$ cat src/rtl/ldpc_phase_scheduler.sv
// Sequencing controller for the LDPC decoder address counter: alternating CN/VN
// sweeps with pipeline-drain gaps, a per-iteration syndrome check and an iteration limit.
module ldpc_phase_scheduler #(
  parameter int unsigned CNT_W    = 13,
  parameter int unsigned ITER_W   = 6,
  parameter int unsigned PIPE_LAT = 4
) (
  input  logic              clk,
  input  logic              reset,
  input  logic              start,
  input  logic [CNT_W-1:0]  cn_len,
  input  logic [CNT_W-1:0]  vn_len,
  input  logic [ITER_W-1:0] max_iter,
  input  logic              syndrome_ok,
  input  logic [CNT_W-1:0]  cnt_val,
  output logic              cnt_en,
  output logic              cnt_clr,
  output logic [1:0]        phase,
  output logic [ITER_W-1:0] iter,
  output logic              busy,
  output logic              done,
  output logic              converged,
  output logic              cfg_err
);

  localparam int unsigned DRN_W = $clog2(PIPE_LAT + 1);
  localparam logic [DRN_W-1:0] DRAIN_LAST = DRN_W'(PIPE_LAT - 1);

  typedef enum logic [2:0] {
    IDLE,
    CN_RUN,
    CN_DRAIN,
    VN_RUN,
    VN_DRAIN,
    CHECK,
    DONE
  } state_t;

  state_t            state;
  logic [CNT_W-1:0]  cn_len_q;
  logic [CNT_W-1:0]  vn_len_q;
  logic [ITER_W-1:0] max_iter_q;
  logic [DRN_W-1:0]  drain_cnt;

  logic [CNT_W-1:0]  cn_last;
  logic [CNT_W-1:0]  vn_last;
  logic [ITER_W-1:0] iter_next;

  assign cn_last   = cn_len_q - CNT_W'(1);
  assign vn_last   = vn_len_q - CNT_W'(1);
  assign iter_next = iter + ITER_W'(1);

  always_ff @(posedge clk) begin
    if (reset) begin
      state      <= IDLE;
      iter       <= '0;
      converged  <= 1'b0;
      done       <= 1'b0;
      cfg_err    <= 1'b0;
      drain_cnt  <= '0;
      cn_len_q   <= '0;
      vn_len_q   <= '0;
      max_iter_q <= '0;
    end else begin
      done    <= 1'b0;
      cfg_err <= 1'b0;
      case (state)
        IDLE: begin
          if (start) begin
            if (cn_len != '0 && vn_len != '0 && max_iter != '0) begin
              cn_len_q   <= cn_len;
              vn_len_q   <= vn_len;
              max_iter_q <= max_iter;
              iter       <= '0;
              converged  <= 1'b0;
              state      <= CN_RUN;
            end else begin
              cfg_err <= 1'b1;
            end
          end
        end
        CN_RUN: begin
          if (cnt_val == cn_last) begin
            drain_cnt <= '0;
            state     <= CN_DRAIN;
          end
        end
        CN_DRAIN: begin
          if (drain_cnt == DRAIN_LAST) state <= VN_RUN;
          else drain_cnt <= drain_cnt + DRN_W'(1);
        end
        VN_RUN: begin
          if (cnt_val == vn_last) begin
            drain_cnt <= '0;
            state     <= VN_DRAIN;
          end
        end
        VN_DRAIN: begin
          if (drain_cnt == DRAIN_LAST) state <= CHECK;
          else drain_cnt <= drain_cnt + DRN_W'(1);
        end
        CHECK: begin
          iter <= iter_next;
          if (syndrome_ok) begin
            converged <= 1'b1;
            done      <= 1'b1;
            state     <= DONE;
          end else if (iter_next == max_iter_q) begin
            done  <= 1'b1;
            state <= DONE;
          end else begin
            state <= CN_RUN;
          end
        end
        DONE:    state <= IDLE;
        default: state <= IDLE;
      endcase
    end
  end

  // Counter clear is asserted only on the first drain cycle so the counter rests at 0 for the next sweep.
  always_comb begin
    cnt_en  = 1'b0;
    cnt_clr = 1'b0;
    phase   = 2'd0;
    busy    = 1'b1;
    case (state)
      IDLE: begin
        cnt_clr = 1'b1;
        busy    = 1'b0;
      end
      CN_RUN: begin
        cnt_en = 1'b1;
        phase  = 2'd1;
      end
      CN_DRAIN: begin
        cnt_clr = (drain_cnt == '0);
        phase   = 2'd1;
      end
      VN_RUN: begin
        cnt_en = 1'b1;
        phase  = 2'd2;
      end
      VN_DRAIN: begin
        cnt_clr = (drain_cnt == '0);
        phase   = 2'd2;
      end
      CHECK:   phase = 2'd3;
      DONE:    cnt_clr = 1'b1;
      default: ;
    endcase
  end

endmodule

$ cat config.mk
export PLATFORM = ihp-sg13g2
export DESIGN_NAME = ldpc_phase_scheduler
export DESIGN_NICKNAME = d
export VERILOG_FILES = /design/src/rtl/ldpc_phase_scheduler.sv
export SDC_FILE = /design/constraint.sdc
export NUM_CORES = 1
export LEC_CHECK = 0
export BUFFER_PORTS_ARGS = -buffer_cell sg13g2_buf_4
export CORE_MARGIN = 35
export CORE_UTILIZATION = 38
export CTS_CLUSTER_SIZE = 5
export DETAILED_ROUTE_END_ITERATION = 8
export MAX_ROUTING_LAYER = Metal4
export PLACE_DENSITY_LB_ADDON = 0.1
export SYNTH_ARGS = -nofsm -noshare
export SYNTH_HDL_FRONTEND = slang
export SYNTH_SLANG_ARGS = --single-unit
$ cat constraint.sdc
create_clock -name clk -period 2.7 [get_ports clk]
set_input_delay 0.405 -clock clk [delete_from_list [all_inputs] [get_ports clk]]
set_output_delay 0.405 -clock clk [all_outputs]
set_load 0.02 [all_outputs]
# --- After elaboration in Yosys (flattened, before gate mapping) ---
# Index checks and enable logic that the tools add are counted.
word_totals:
  output_inout_bits: 14
  inputBits: 49
  reg_bits: 47
  elab_cells: 82
classes:
  reduce_logical: 21
  addsub: 4
  bitwise_logic: 3
  eq_ne: 18
  n_mux: 27
op_table:
  columns: ["op", "n"]
  rows:
  - ["$mux 3", 11]
  - ["$eq 13x13->1", 2]
  - ["$reduce_bool 13->1", 2]
  - ["$sub 13x1->13 const B", 2]
  - ["$pmux 3 s6", 1]
  - ["$ne 2x2->1 const B", 8]
  - ["$mux 6", 2]
  - ["$pmux 6 s2", 1]
  - ["$reduce_or 2->1", 6]
  - ["$eq 3x2->1 const B", 3]
  - ["$eq 3x3->1 const B", 3]
  - ["$pmux 3 s3", 1]
  - ["$mux 1", 8]
  - ["$reduce_and 4->1", 2]
  - ["$add 6x1->6 const B", 1]
  - ["$eq 6x6->1", 1]
  - ["$logic_not 3->1", 2]
  - ["$pmux 2 s3", 1]
  - ["$reduce_and 3->1", 2]
  - ["$reduce_and 6->1", 1]
  - ["$reduce_bool 6->1", 1]
  - ["$pmux 1 s2", 2]
  - ["$add 3x1->3 const B", 1]
  - ["$eq 3x1->1 const B", 1]
  - ["5 further kinds", 8]

# --- Depth between registers and ports, before layout ---
# Gate-level depths: netlist of run 1.
depth:
  word_depth: 6
  mapped_depth: 9
  mapped_depth_nobuf: 7

# --- Least setup slack after synthesis of run 1 ---
# Ideal clock, no wire load.
synth_timing:
  path_kind: "register to register"
  start: "register vn_len_q[2]"
  end: "register state[0]"
  stages_incl_launch_ff: 10
  setup_ns: 0.139
  t_arrival_ns: 1.411
  t_required_ns: 2.561
  slack_ns: 1.150
  path_buffers: 2
  synth_period_minus_slack_ns: 1.550
  cell_sequence: "dfrbpq_1 -> buf_4 -> or4_1 -> buf_4 -> nor4_1 -> mux2_1 -> nor4_1 -> nor3_2 -> nor4_2 -> a221oi_1"
synth_via:
  elab_chain_cells: 4
synth_rtl:
  columns: ["item", "line_no", "source"]
  rows:
  - ["start, declared", "41", "logic [CNT_W-1:0] vn_len_q;"]
  - ["start signal, assigned", "72", "vn_len_q <= vn_len;"]
  - ["$sub 13x1->13", "50", "assign vn_last = vn_len_q - CNT_W'(1);"]
  - ["$eq 13x13->1", "93", "if (cnt_val == vn_last) begin"]
  - ["$ne 2x2->1 (no source line)", null, null]
  - ["$reduce_and 6->1 (no source line)", null, null]
  - ["end signal, assigned", "55", "state <= IDLE;"]
  - ["end signal, assigned", "95", "state <= VN_DRAIN;"]
  - ["end signal, assigned", "99", "if (drain_cnt == DRAIN_LAST) state <= CHECK;"]
  - ["end, declared", "39", "state_t state;"]
# Every way passes these cells.
# A chain may end at the register's enable or synchronous reset.

# --- Worst setup path after layout of run 1 ---
layout_timing:
  start: "register vn_len_q[1]"
  end: "register state[0]"
# Same word-level chain as after synthesis.

==> flow_summary_export.csv, run 1 <==
group,metric,value,unit
yosys,synthSimpleGateAreaFrac,32.6,%
yosys,synth_cells,414,
yosys,avgSynthCellArea,14.1,um^2
setup_path,r2r_end,"state[0]",
yosys,yosys_warnings,1,
setup_path,crit_chain,"or4_1, nor4_1, mux2_1, nor4_1, nor3_2, nor4_2, a221oi_1",
yosys,synth_cell_types,35,
clock_tree,cts.htree.levels,3,
finish,areaGrowthSynthToFinish,21.8,%
status,outcome,"finished, final reports clean",
sta,period_needed,1.92,ns
floorplan,num_rows,31,
sta,setup-tns-final,0,ns
sta,post-route-period-util,71.1,%
setup_path,end_kind,"flop",
clock_tree,cts_tree,"done",
placement,routabilityCongestion,0.634,
finish,num-fill-cells,902,
yosys,netlist.area_leader.share,39.6,%
placement,dp_hpwl,11.2,mm
drt,post-route-drc-count,0,
clock_tree,root_buffer,"buf_4",
sta,setup_viol,0,
clock_tree,hold_buffers,0,
drt,drt_first_iter_violations,120,
sta,max_freq,521,MHz
finish,final_cell_mix,"nand2_1, buf_4, a21oi_1, dfrbpq_1, tiehi",
yosys,synth-xor-area-share,5.99,%
sta,whs,0.293,ns
finish,instances_no_fill,524,
setup_path,slowest_stage,"or4_1",
floorplan,io_pins,63,
finish,diodes,0,
floorplan,core,0.0145,mm^2
setup_path,reg2reg_depth,7,
flow_run,drv_cap,0,
drt,wl_per_cell,25.5,um
yosys,syn_area,0.00582,mm^2
floorplan,dieHeight,194,um
yosys,synth_comb_area_leader,"simple AND/OR/NAND/NOR gates",
yosys,ys_seq_area_share,39.6,%
sta,max_slew_margin,85.0,%
power_and_ir_drop,p_total,2270,uW
power_and_ir_drop,ir_worst_vdd,0.00458,V
worst_hold_path,min_path_cells,2,
clock_tree,cts_resized,0,
drt,wirelength,13.4,mm
clock_tree,clockBufferDepth,2,
floorplan,start_util,40.3,%
clock_tree,clkTransAtPathRegs,0.05,ns
yosys,synth_compound_area_share,13.4,%
sta,rsz0062_at_grt,"no",
sta,slew_viol_final,0,
yosys,ys_ff_latch,47,
setup_path,worstPathArrival,2.01,ns
setup_path,cp_data_required_time,2.79,ns
finish,nets,574,
setup_path,crit_top_cell,"nor4_1",
grt,antenna_found_initial,0,
finish,final_util,49.0,%
power_and_ir_drop,power.density,321,mW/mm^2
yosys,synth.mux.area_fraction,3.21,%
floorplan,taps,0,
drt,avgViaCountPerCell,5.72,
clock_tree,clk_latency,0.23,ns
placement,post-place-cells,514,
grt,grt_max_degree,9,
finish,layout_commonest_cell,"nand2_1",
clock_tree,cts.sinks,47,
grt,grt_pass1_wl,20.3,mm
grt,overflow,0,
floorplan,die_area,0.0375,mm^2
finish,drive_above_1_share,15.5,%
worst_hold_path,hp-start,"drain_cnt[2]",
setup_path,critPathLaunch,"vn_len_q[1]",
clock_tree,postCtsSetupBuffers,0,
floorplan,die_w,194,um
placement,port_buffers,62,
clock_tree,numCtsBuffers,9,
drt,ant_nets,0,
worst_hold_path,min_path_type,"reg2reg",
drt,vias,2997,
setup_path,crit_path_max_incr_delay,0.34,ns
sta,clock_skew,0.00712,ns
worst_hold_path,whs_endpoint,"drain_cnt[2]",
setup_path,r2r_start,"vn_len_q[1]",
sta,drv_fanout,0,
setup_path,cp_max_fo,8,
setup_path,crit_path_start_kind,"flop",
setup_path,worst-r2r-setup-slack,0.78,ns
drt,drt_first_pass_iters,4,
grt,grt_pass1_vias,3079,
sta,hold_viol,0,
grt,grt_usage,6.62,%
setup_path,path_class,"reg2reg",
yosys,synth_area_leaders,"dfrbpq_1, nand2_1, a21oi_1",
yosys,synth_top_area_cell,"dfrbpq_1",
sta,worst_slew_pin_slew,0.377,ns
power_and_ir_drop,leakagePower,0.485,uW
-- routing by layer --
metal | track usage, % | vias up | wire (um)
Metal1 | - | 1638 | -
Metal2 | 11.6 | 1316 | 7150
Metal3 | 7.91 | 43 | 6060
Metal4 | 0 | 0 | 175
Metal5 | - | - | 0
-- power by group --
| group | switching (uW) | internal [uW] |
|---|---|---|
| logic | 456 | 361 |
| clock network | 162 | 124 |
| registers | 76.3 | 1090 |
| total | 694 | 1580 |
-- layout make-up --
class | instances | area, um^2 | area share, %
flip-flops and latches | 47 | 2300 | 32.5
inverters | 13 | 70.8 | 0.998
multi-input cells | 328 | 3210 | 45.3
tie cells | 47 | 341 | 4.81
repair buffers | 79 | 1020 | 14.4
clock inverters | 1 | 5.44 | 0.0768
clock buffers | 9 | 131 | 1.84
-- synthesized netlist by cell type (all sizes together) --
cell type   n
nor2b      23
nand2b      8
dfrbpq     47
nand3       9
mux2       10
a22oi       9
nand4      14
and2        4
or2         6
xnor2      15
buf        25
nand2      84
nor2       27
a221oi      6
or3         3
nor3       13
or4         4
a21o        2
tiehi       1
nor4       14
xor2        9
nand3b      3
inv        13
o21ai      11
a21oi      51
and3        3
-- critical path, delay by kind of cell (launching register included) --
family / cells / cell delay (ns)
AND/OR/NAND/NOR: 5 / 1.18
flip-flops: 1 / 0.24
multiplexers: 1 / 0.22
AO/OA/AOI/OAI: 1 / 0.14
-- per-stage QoR --
step           setup slack [ns]  cell area [um^2]
2_1_floorplan              1.15              6150
3_3_place_gp              0.802              6950
3_5_place_dp              0.798              6950
4_1_cts                   0.782              7090
5_1_grt                   0.679              7090
6_report                  0.781              7090
-- kinds of logic after synthesis --
family,after synthesis
xor gates and xnor gates,24
muxes,10
DFF,47
AOI/OAI and AO/OA,79
and+or+nand+nor,215
buffers and inverters,38
other,1
-- state kept, by name, indices dropped and copies added, names as in the netlist, 3 cells and up --
signal and count:
max_iter_q 6, drain_cnt 3, cn_len_q 13, vn_len_q 13, iter 6, state 3
-- worst max-delay path by stage --
stage	to	cells past startpoint	slack, ns
2_1_floorplan	state[0]	9	1.15
3_3_place_gp	vn_len_q[9]	8	0.80
3_5_place_dp	vn_len_q[9]	8	0.80
4_1_cts	state[0]	7	0.78
5_1_grt	state[0]	7	0.68
6_report	state[0]	7	0.78
(Power assumes the default switching activity.)
==> run 2: changes to the inputs <==
==> constraint.sdc (replaced) <==
create_clock -name clk -period 1.7 [get_ports clk]
set_input_delay 0.255 -clock clk [delete_from_list [all_inputs] [get_ports clk]]
set_output_delay 0.255 -clock clk [all_outputs]
set_load 0.02 [all_outputs]
==> run 2 against run 1 <==
Net effect:
- routed wire length down 0.68%
- clock power increased by 53%
- clock skew down 0.0017 ns
- die area unchanged
- cell area increased by 2.1%
- count of clock-buffer cells in the layout unchanged
- combinational power is 74% higher
- sequential share of layout area shrank 0.67 points
- worst hold slack worse by 0.12 ns
- highest routed layer unchanged
==> flow_summary_export.csv, run 2 (synthesis gave the netlist of run 1 again) <==
group,metric,value,unit
clock_tree,clkTransAtPathRegs,0.05,ns
sta,rsz0062_at_grt,"no",
finish,drive_above_1_share,16.9,%
floorplan,io_pins,63,
setup_path,crit_path_start_kind,"flop",
sta,period_needed,1.59,ns
finish,nets,588,
finish,layout_commonest_cell,"nand2_1",
finish,reg_top3,"cn_len_q x13, vn_len_q x13",
setup_path,critPathLaunch,"vn_len_q[5]",
clock_tree,cts.htree.levels,3,
sta,max_freq,629,MHz
power_and_ir_drop,power.density,512,mW/mm^2
finish,design_area,0.00724,mm^2
floorplan,core,0.0145,mm^2
finish,areaGrowthSynthToFinish,24.4,%
finish,final_cell_mix,"nand2_1, buf_4, a21oi_1, dfrbpq_1, tiehi",
setup_path,path_class,"reg2reg",
power_and_ir_drop,p_total,3710,uW
sta,hold_viol,0,
sta,worst_slew_pin_slew,0.294,ns
placement,dp_hpwl,11.3,mm
placement,routabilityCongestion,0.639,
drt,wirelength,13.3,mm
sta,setup_viol,0,
grt,grt_pass1_wl,20.1,mm
finish,num-fill-cells,895,
grt,grt_usage,6.63,%
clock_tree,cts_tree,"done",
setup_path,worstPathArrival,1.69,ns
grt,grt_max_degree,9,
status,outcome,"finished, final reports clean",
floorplan,taps,0,
drt,drt_first_iter_violations,95,
placement,port_buffers,62,
grt,grt_pass1_vias,3182,
floorplan,die_area,0.0375,mm^2
setup_path,cp_data_required_time,1.80,ns
drt,avgViaCountPerCell,5.63,
floorplan,num_rows,31,
finish,diodes,0,
finish,multi_input_area,0.00322,mm^2
clock_tree,root_buffer,"buf_4",
finish,regArea,0.00230,mm^2
power_and_ir_drop,ir_worst_vdd,0.0151,V
clock_tree,clockBufferDepth,2,
placement,post-place-ws,0.0278,ns
setup_path,end_kind,"flop",
flow_run,drv_cap,0,
sta,clock_skew,0.00541,ns
power_and_ir_drop,leakagePower,0.479,uW
sta,post-route-period-util,93.5,%
placement,dpl_cell_area,0.00707,mm^2
floorplan,start_util,40.3,%
grt,antenna_found_initial,0,
drt,drt_first_pass_iters,4,
clock_tree,hold_buffers,0,
drt,vias,3027,
setup_path,r2r_start,"vn_len_q[5]",
sta,max_slew_margin,88.3,%
worst_hold_path,hp-start,"reset",
grt,overflow,0,
clock_tree,cts.sinks,47,
sta,setup-tns-final,0,ns
drt,post-route-drc-count,0,
drt,ant_nets,0,
clock_tree,numCtsBuffers,9,
sta,slew_viol_final,0,
sta,drv_fanout,0,
floorplan,die_w,194,um
worst_hold_path,min_path_type,"in2reg",
clock_tree,clk_latency,0.23,ns
drt,wl_per_cell,24.7,um
setup_path,cp_max_fo,5,
floorplan,dieHeight,194,um
sta,fin_ws,0.110,ns
## run 2: changes by cell type in the layout (fill, tap and decap cells not counted), sizes merged
cell	change
buf	+14
## run 2: timing repair
| item | in CTS | in global routing |
|---|---|---|
| setup buffers | 0 | 2 |
| resized for setup | 0 | 1 |
| setup endpoints to repair | 0 | 4 |
## run 2: area by class of cell
type                    count  share of cell area, %
clock inverters             1                 0.0752
clock buffers               9                   1.81
tie cells                  47                   4.71
inverters                  13                  0.978
multi-input cells         328                   44.6
repair buffers             93                   16.0
flip-flops and latches     47                   31.8
## run 2: report_power, final
part	internal, uW	switching [uW]
Clock	196	241
Combinational	655	768
Sequential	1740	108
## run 2: path summary, 6_finish.rpt
path	end	slack (ns)	cells past startpoint
worst min-delay path	max_iter_q[1]	0.17	2
worst max register to register	state[0]	0.11	8
worst min register to register	converged	0.31	2
worst max-delay path	state[0]	0.11	8
## run 2: metrics by stage
step                      hold slack [ns]  utilization (%)  cells
after floorplan                     0.260                -    460
after global placement              0.287             48.9    526
after detailed placement            0.295             48.9    526
after CTS                           0.166             49.8    536
after global routing                0.151             50.1    538
final                               0.174             50.1    538
## run 2: worst max-delay path, cell delays in order, from the launching register on
cell      delay, ns
dfrbpq_1       0.22
or4_1          0.27
nor4_2         0.15
mux2_1         0.20
nor4_1         0.20
nor3_2         0.10
nor4_2         0.13
buf_2          0.13
a221oi_1       0.07
## run 2: per-layer routing
layer	track usage (%)	up-vias	routed length [um]
Metal2	11.5	1343	7210
Metal1	-	1664	-
Metal3	8.05	20	6000
Metal4	0	0	84
Metal5	-	-	0
==> run 3: changes to the inputs <==
==> constraint.sdc (replaced) <==
create_clock -name clk -period 1.7 [get_ports clk]
set_input_delay 0.17 -clock clk [delete_from_list [all_inputs] [get_ports clk]]
set_output_delay 0.17 -clock clk [all_outputs]
set_load 0.02 [all_outputs]
==> run 3 against run 2 <==
Net effect:
- sequential share of layout area rose by 0.056 points
- sequential power about the same
- via count is essentially flat
- utilization decreased by 0.088 points
- count of clock-buffer cells in the layout stayed put
- clock skew up 0.0015 ns
- critical endpoint is now drain_cnt[1]
- worst hold slack worse by 0.091 ns
- highest routed layer unchanged
- largest power group unchanged
- fmax is 0.61% lower
==> flow_summary_export.csv, run 3 (synthesis gave the netlist of run 1 again) <==
group,metric,value,unit
placement,routabilityCongestion,0.636,
drt,avgViaCountPerCell,5.64,
grt,grt_pass1_wl,20.7,mm
sta,hold_viol,0,
sta,period_needed,1.60,ns
grt,globalRoutemetal3Util,8.06,%
flow_run,drv_cap,0,
floorplan,io_pins,63,
floorplan,die_area,0.0375,mm^2
sta,setup_viol,0,
finish,final_cell_mix,"nand2_1, buf_4, a21oi_1, dfrbpq_1, tiehi",
setup_path,crit_top_cell,"nor4_2",
grt,grt_pass1_vias,3214,
setup_path,crit_buf_inv,0,
grt,overflow,0,
finish,diodes,0,
placement,port_buffers,62,
sta,slew_viol_final,0,
setup_path,r2r_end,"drain_cnt[1]",
setup_path,slowest_stage,"nor4_2",
setup_path,worst-r2r-setup-slack,0.10,ns
grt,antenna_found_initial,0,
power_and_ir_drop,ir_worst_vdd,0.0101,V
worst_hold_path,min_path_type,"in2reg",
sta,worst_slew_pin_slew,0.314,ns
sta,clock_skew,0.00688,ns
setup_path,r2r_start,"cn_len_q[0]",
floorplan,start_util,40.3,%
drt,post-route-drc-count,0,
setup_path,cp-endpoint,"drain_cnt[1]",
sta,post-route-period-util,94.1,%
drt,ant_nets,0,
clock_tree,clk_latency,0.23,ns
setup_path,end_kind,"flop",
setup_path,path_class,"reg2reg",
setup_path,worstPathArrival,1.70,ns
power_and_ir_drop,leakagePower,0.477,uW
drt,wl_per_cell,25.1,um
sta,setup-tns-final,0,ns
setup_path,crit_chain,"nor4_2, nand3_1, mux2_1, nand2_2, a21oi_2, nor4_2, a221oi_1",
finish,drive_above_1_share,17.0,%
setup_path,path_depth,7,
drt,drt_first_iter_violations,127,
grt,grt_busiest_layer,"Metal2",
grt,metal2_usage,11.7,%
clock_tree,clockBufferDepth,2,
finish,areaGrowthSynthToFinish,24.1,%
clock_tree,cts_tree,"done",
floorplan,num_rows,31,
sta,max_freq,625,MHz
floorplan,taps,0,
grt,grt_use_metal4,0,%
sta,drv_fanout,0,
clock_tree,clkTransAtPathRegs,0.05,ns
status,outcome,"finished, final reports clean",
setup_path,crit_family,"simple AND/OR/NAND/NOR gates",
setup_path,crit_path_max_incr_delay,0.31,ns
grt,grt_usage,6.72,%
power_and_ir_drop,power.density,509,mW/mm^2
finish,reg_top3,"cn_len_q x13, vn_len_q x13",
floorplan,die_w,194,um
clock_tree,root_buffer,"buf_4",
sta,whs,0.0838,ns
setup_path,reg2reg_depth,7,
drt,wirelength,13.4,mm
clock_tree,cts.sinks,47,
clock_tree,numCtsBuffers,9,
sta,max_slew_margin,87.5,%
placement,post-place-cells,524,
setup_path,cp_max_fo,5,
setup_path,crit_path_start_kind,"flop",
setup_path,critPathLaunch,"cn_len_q[0]",
floorplan,core,0.0145,mm^2
setup_path,cp_data_required_time,1.80,ns
floorplan,dieHeight,194,um
drt,drt_first_pass_iters,4,
finish,instances_no_fill,536,
finish,layout_commonest_cell,"nand2_1",
drt,vias,3024,
clock_tree,cts.htree.levels,3,
finish,nets,586,
grt,grt_max_degree,9,
placement,dp_hpwl,11.4,mm
==> run 3: worst min-delay path by stage <==
stage                       from           end  slack, ns  cells after the start
floorplan           drain_cnt[2]  drain_cnt[2]       0.26                      2
global placement    drain_cnt[2]  drain_cnt[2]       0.28                      2
detailed placement  drain_cnt[2]  drain_cnt[2]       0.29                      2
CTS                        reset     converged       0.08                      2
global route               reset     converged       0.06                      2
finish                     reset     converged       0.08                      2
==> run 3: cell type report <==
cell class | count | area [um^2]
Fill cell | 895 | 7230
Timing Repair Buffer | 91 | 1120
Sequential cell | 47 | 2300
Inverter | 13 | 70.8
Multi-Input combinational cell | 328 | 3250
Clock buffer | 9 | 131
Clock inverter | 1 | 5.44
Tie cell | 47 | 341
==> run 3: metal layers <==
metal   share of wire [%]  routed length [um]
Metal2                 54                7230
Metal3                 45                5990
Metal4                1.7                 228
Metal5                  0                   0
==> run 3: repair_timing <==
item | CTS | global route
hold endpoints to repair | 0 | 0
hold buffers | 0 | 0
setup endpoints to repair | 3 | 4
pin swaps | 1 | 5
setup buffers | 0 | 2
resized for setup | 1 | 3
==> run 3: per-stage QoR <==
| step | instance area (um^2) | worst slack [ns] | total power (uW) | util (%) |
|---|---|---|---|---|
| after CTS | 7180 | 0.0515 | 3680 | 49.7 |
| after detailed placement | 7030 | -0.0119 | 3220 | 48.7 |
| after global routing | 7220 | -0.0166 | 3910 | 50.0 |
| after global placement | 7030 | 0.0927 | 3200 | 48.7 |
| after floorplan | 6150 | 0.150 | 2810 | - |
| final | 7220 | 0.100 | 3680 | 50.0 |
==> run 3: where the power goes <==
part	internal, uW	switching, uW	total, uW
logic	620	766	1390
clock network	197	250	448
registers	1740	107	1840
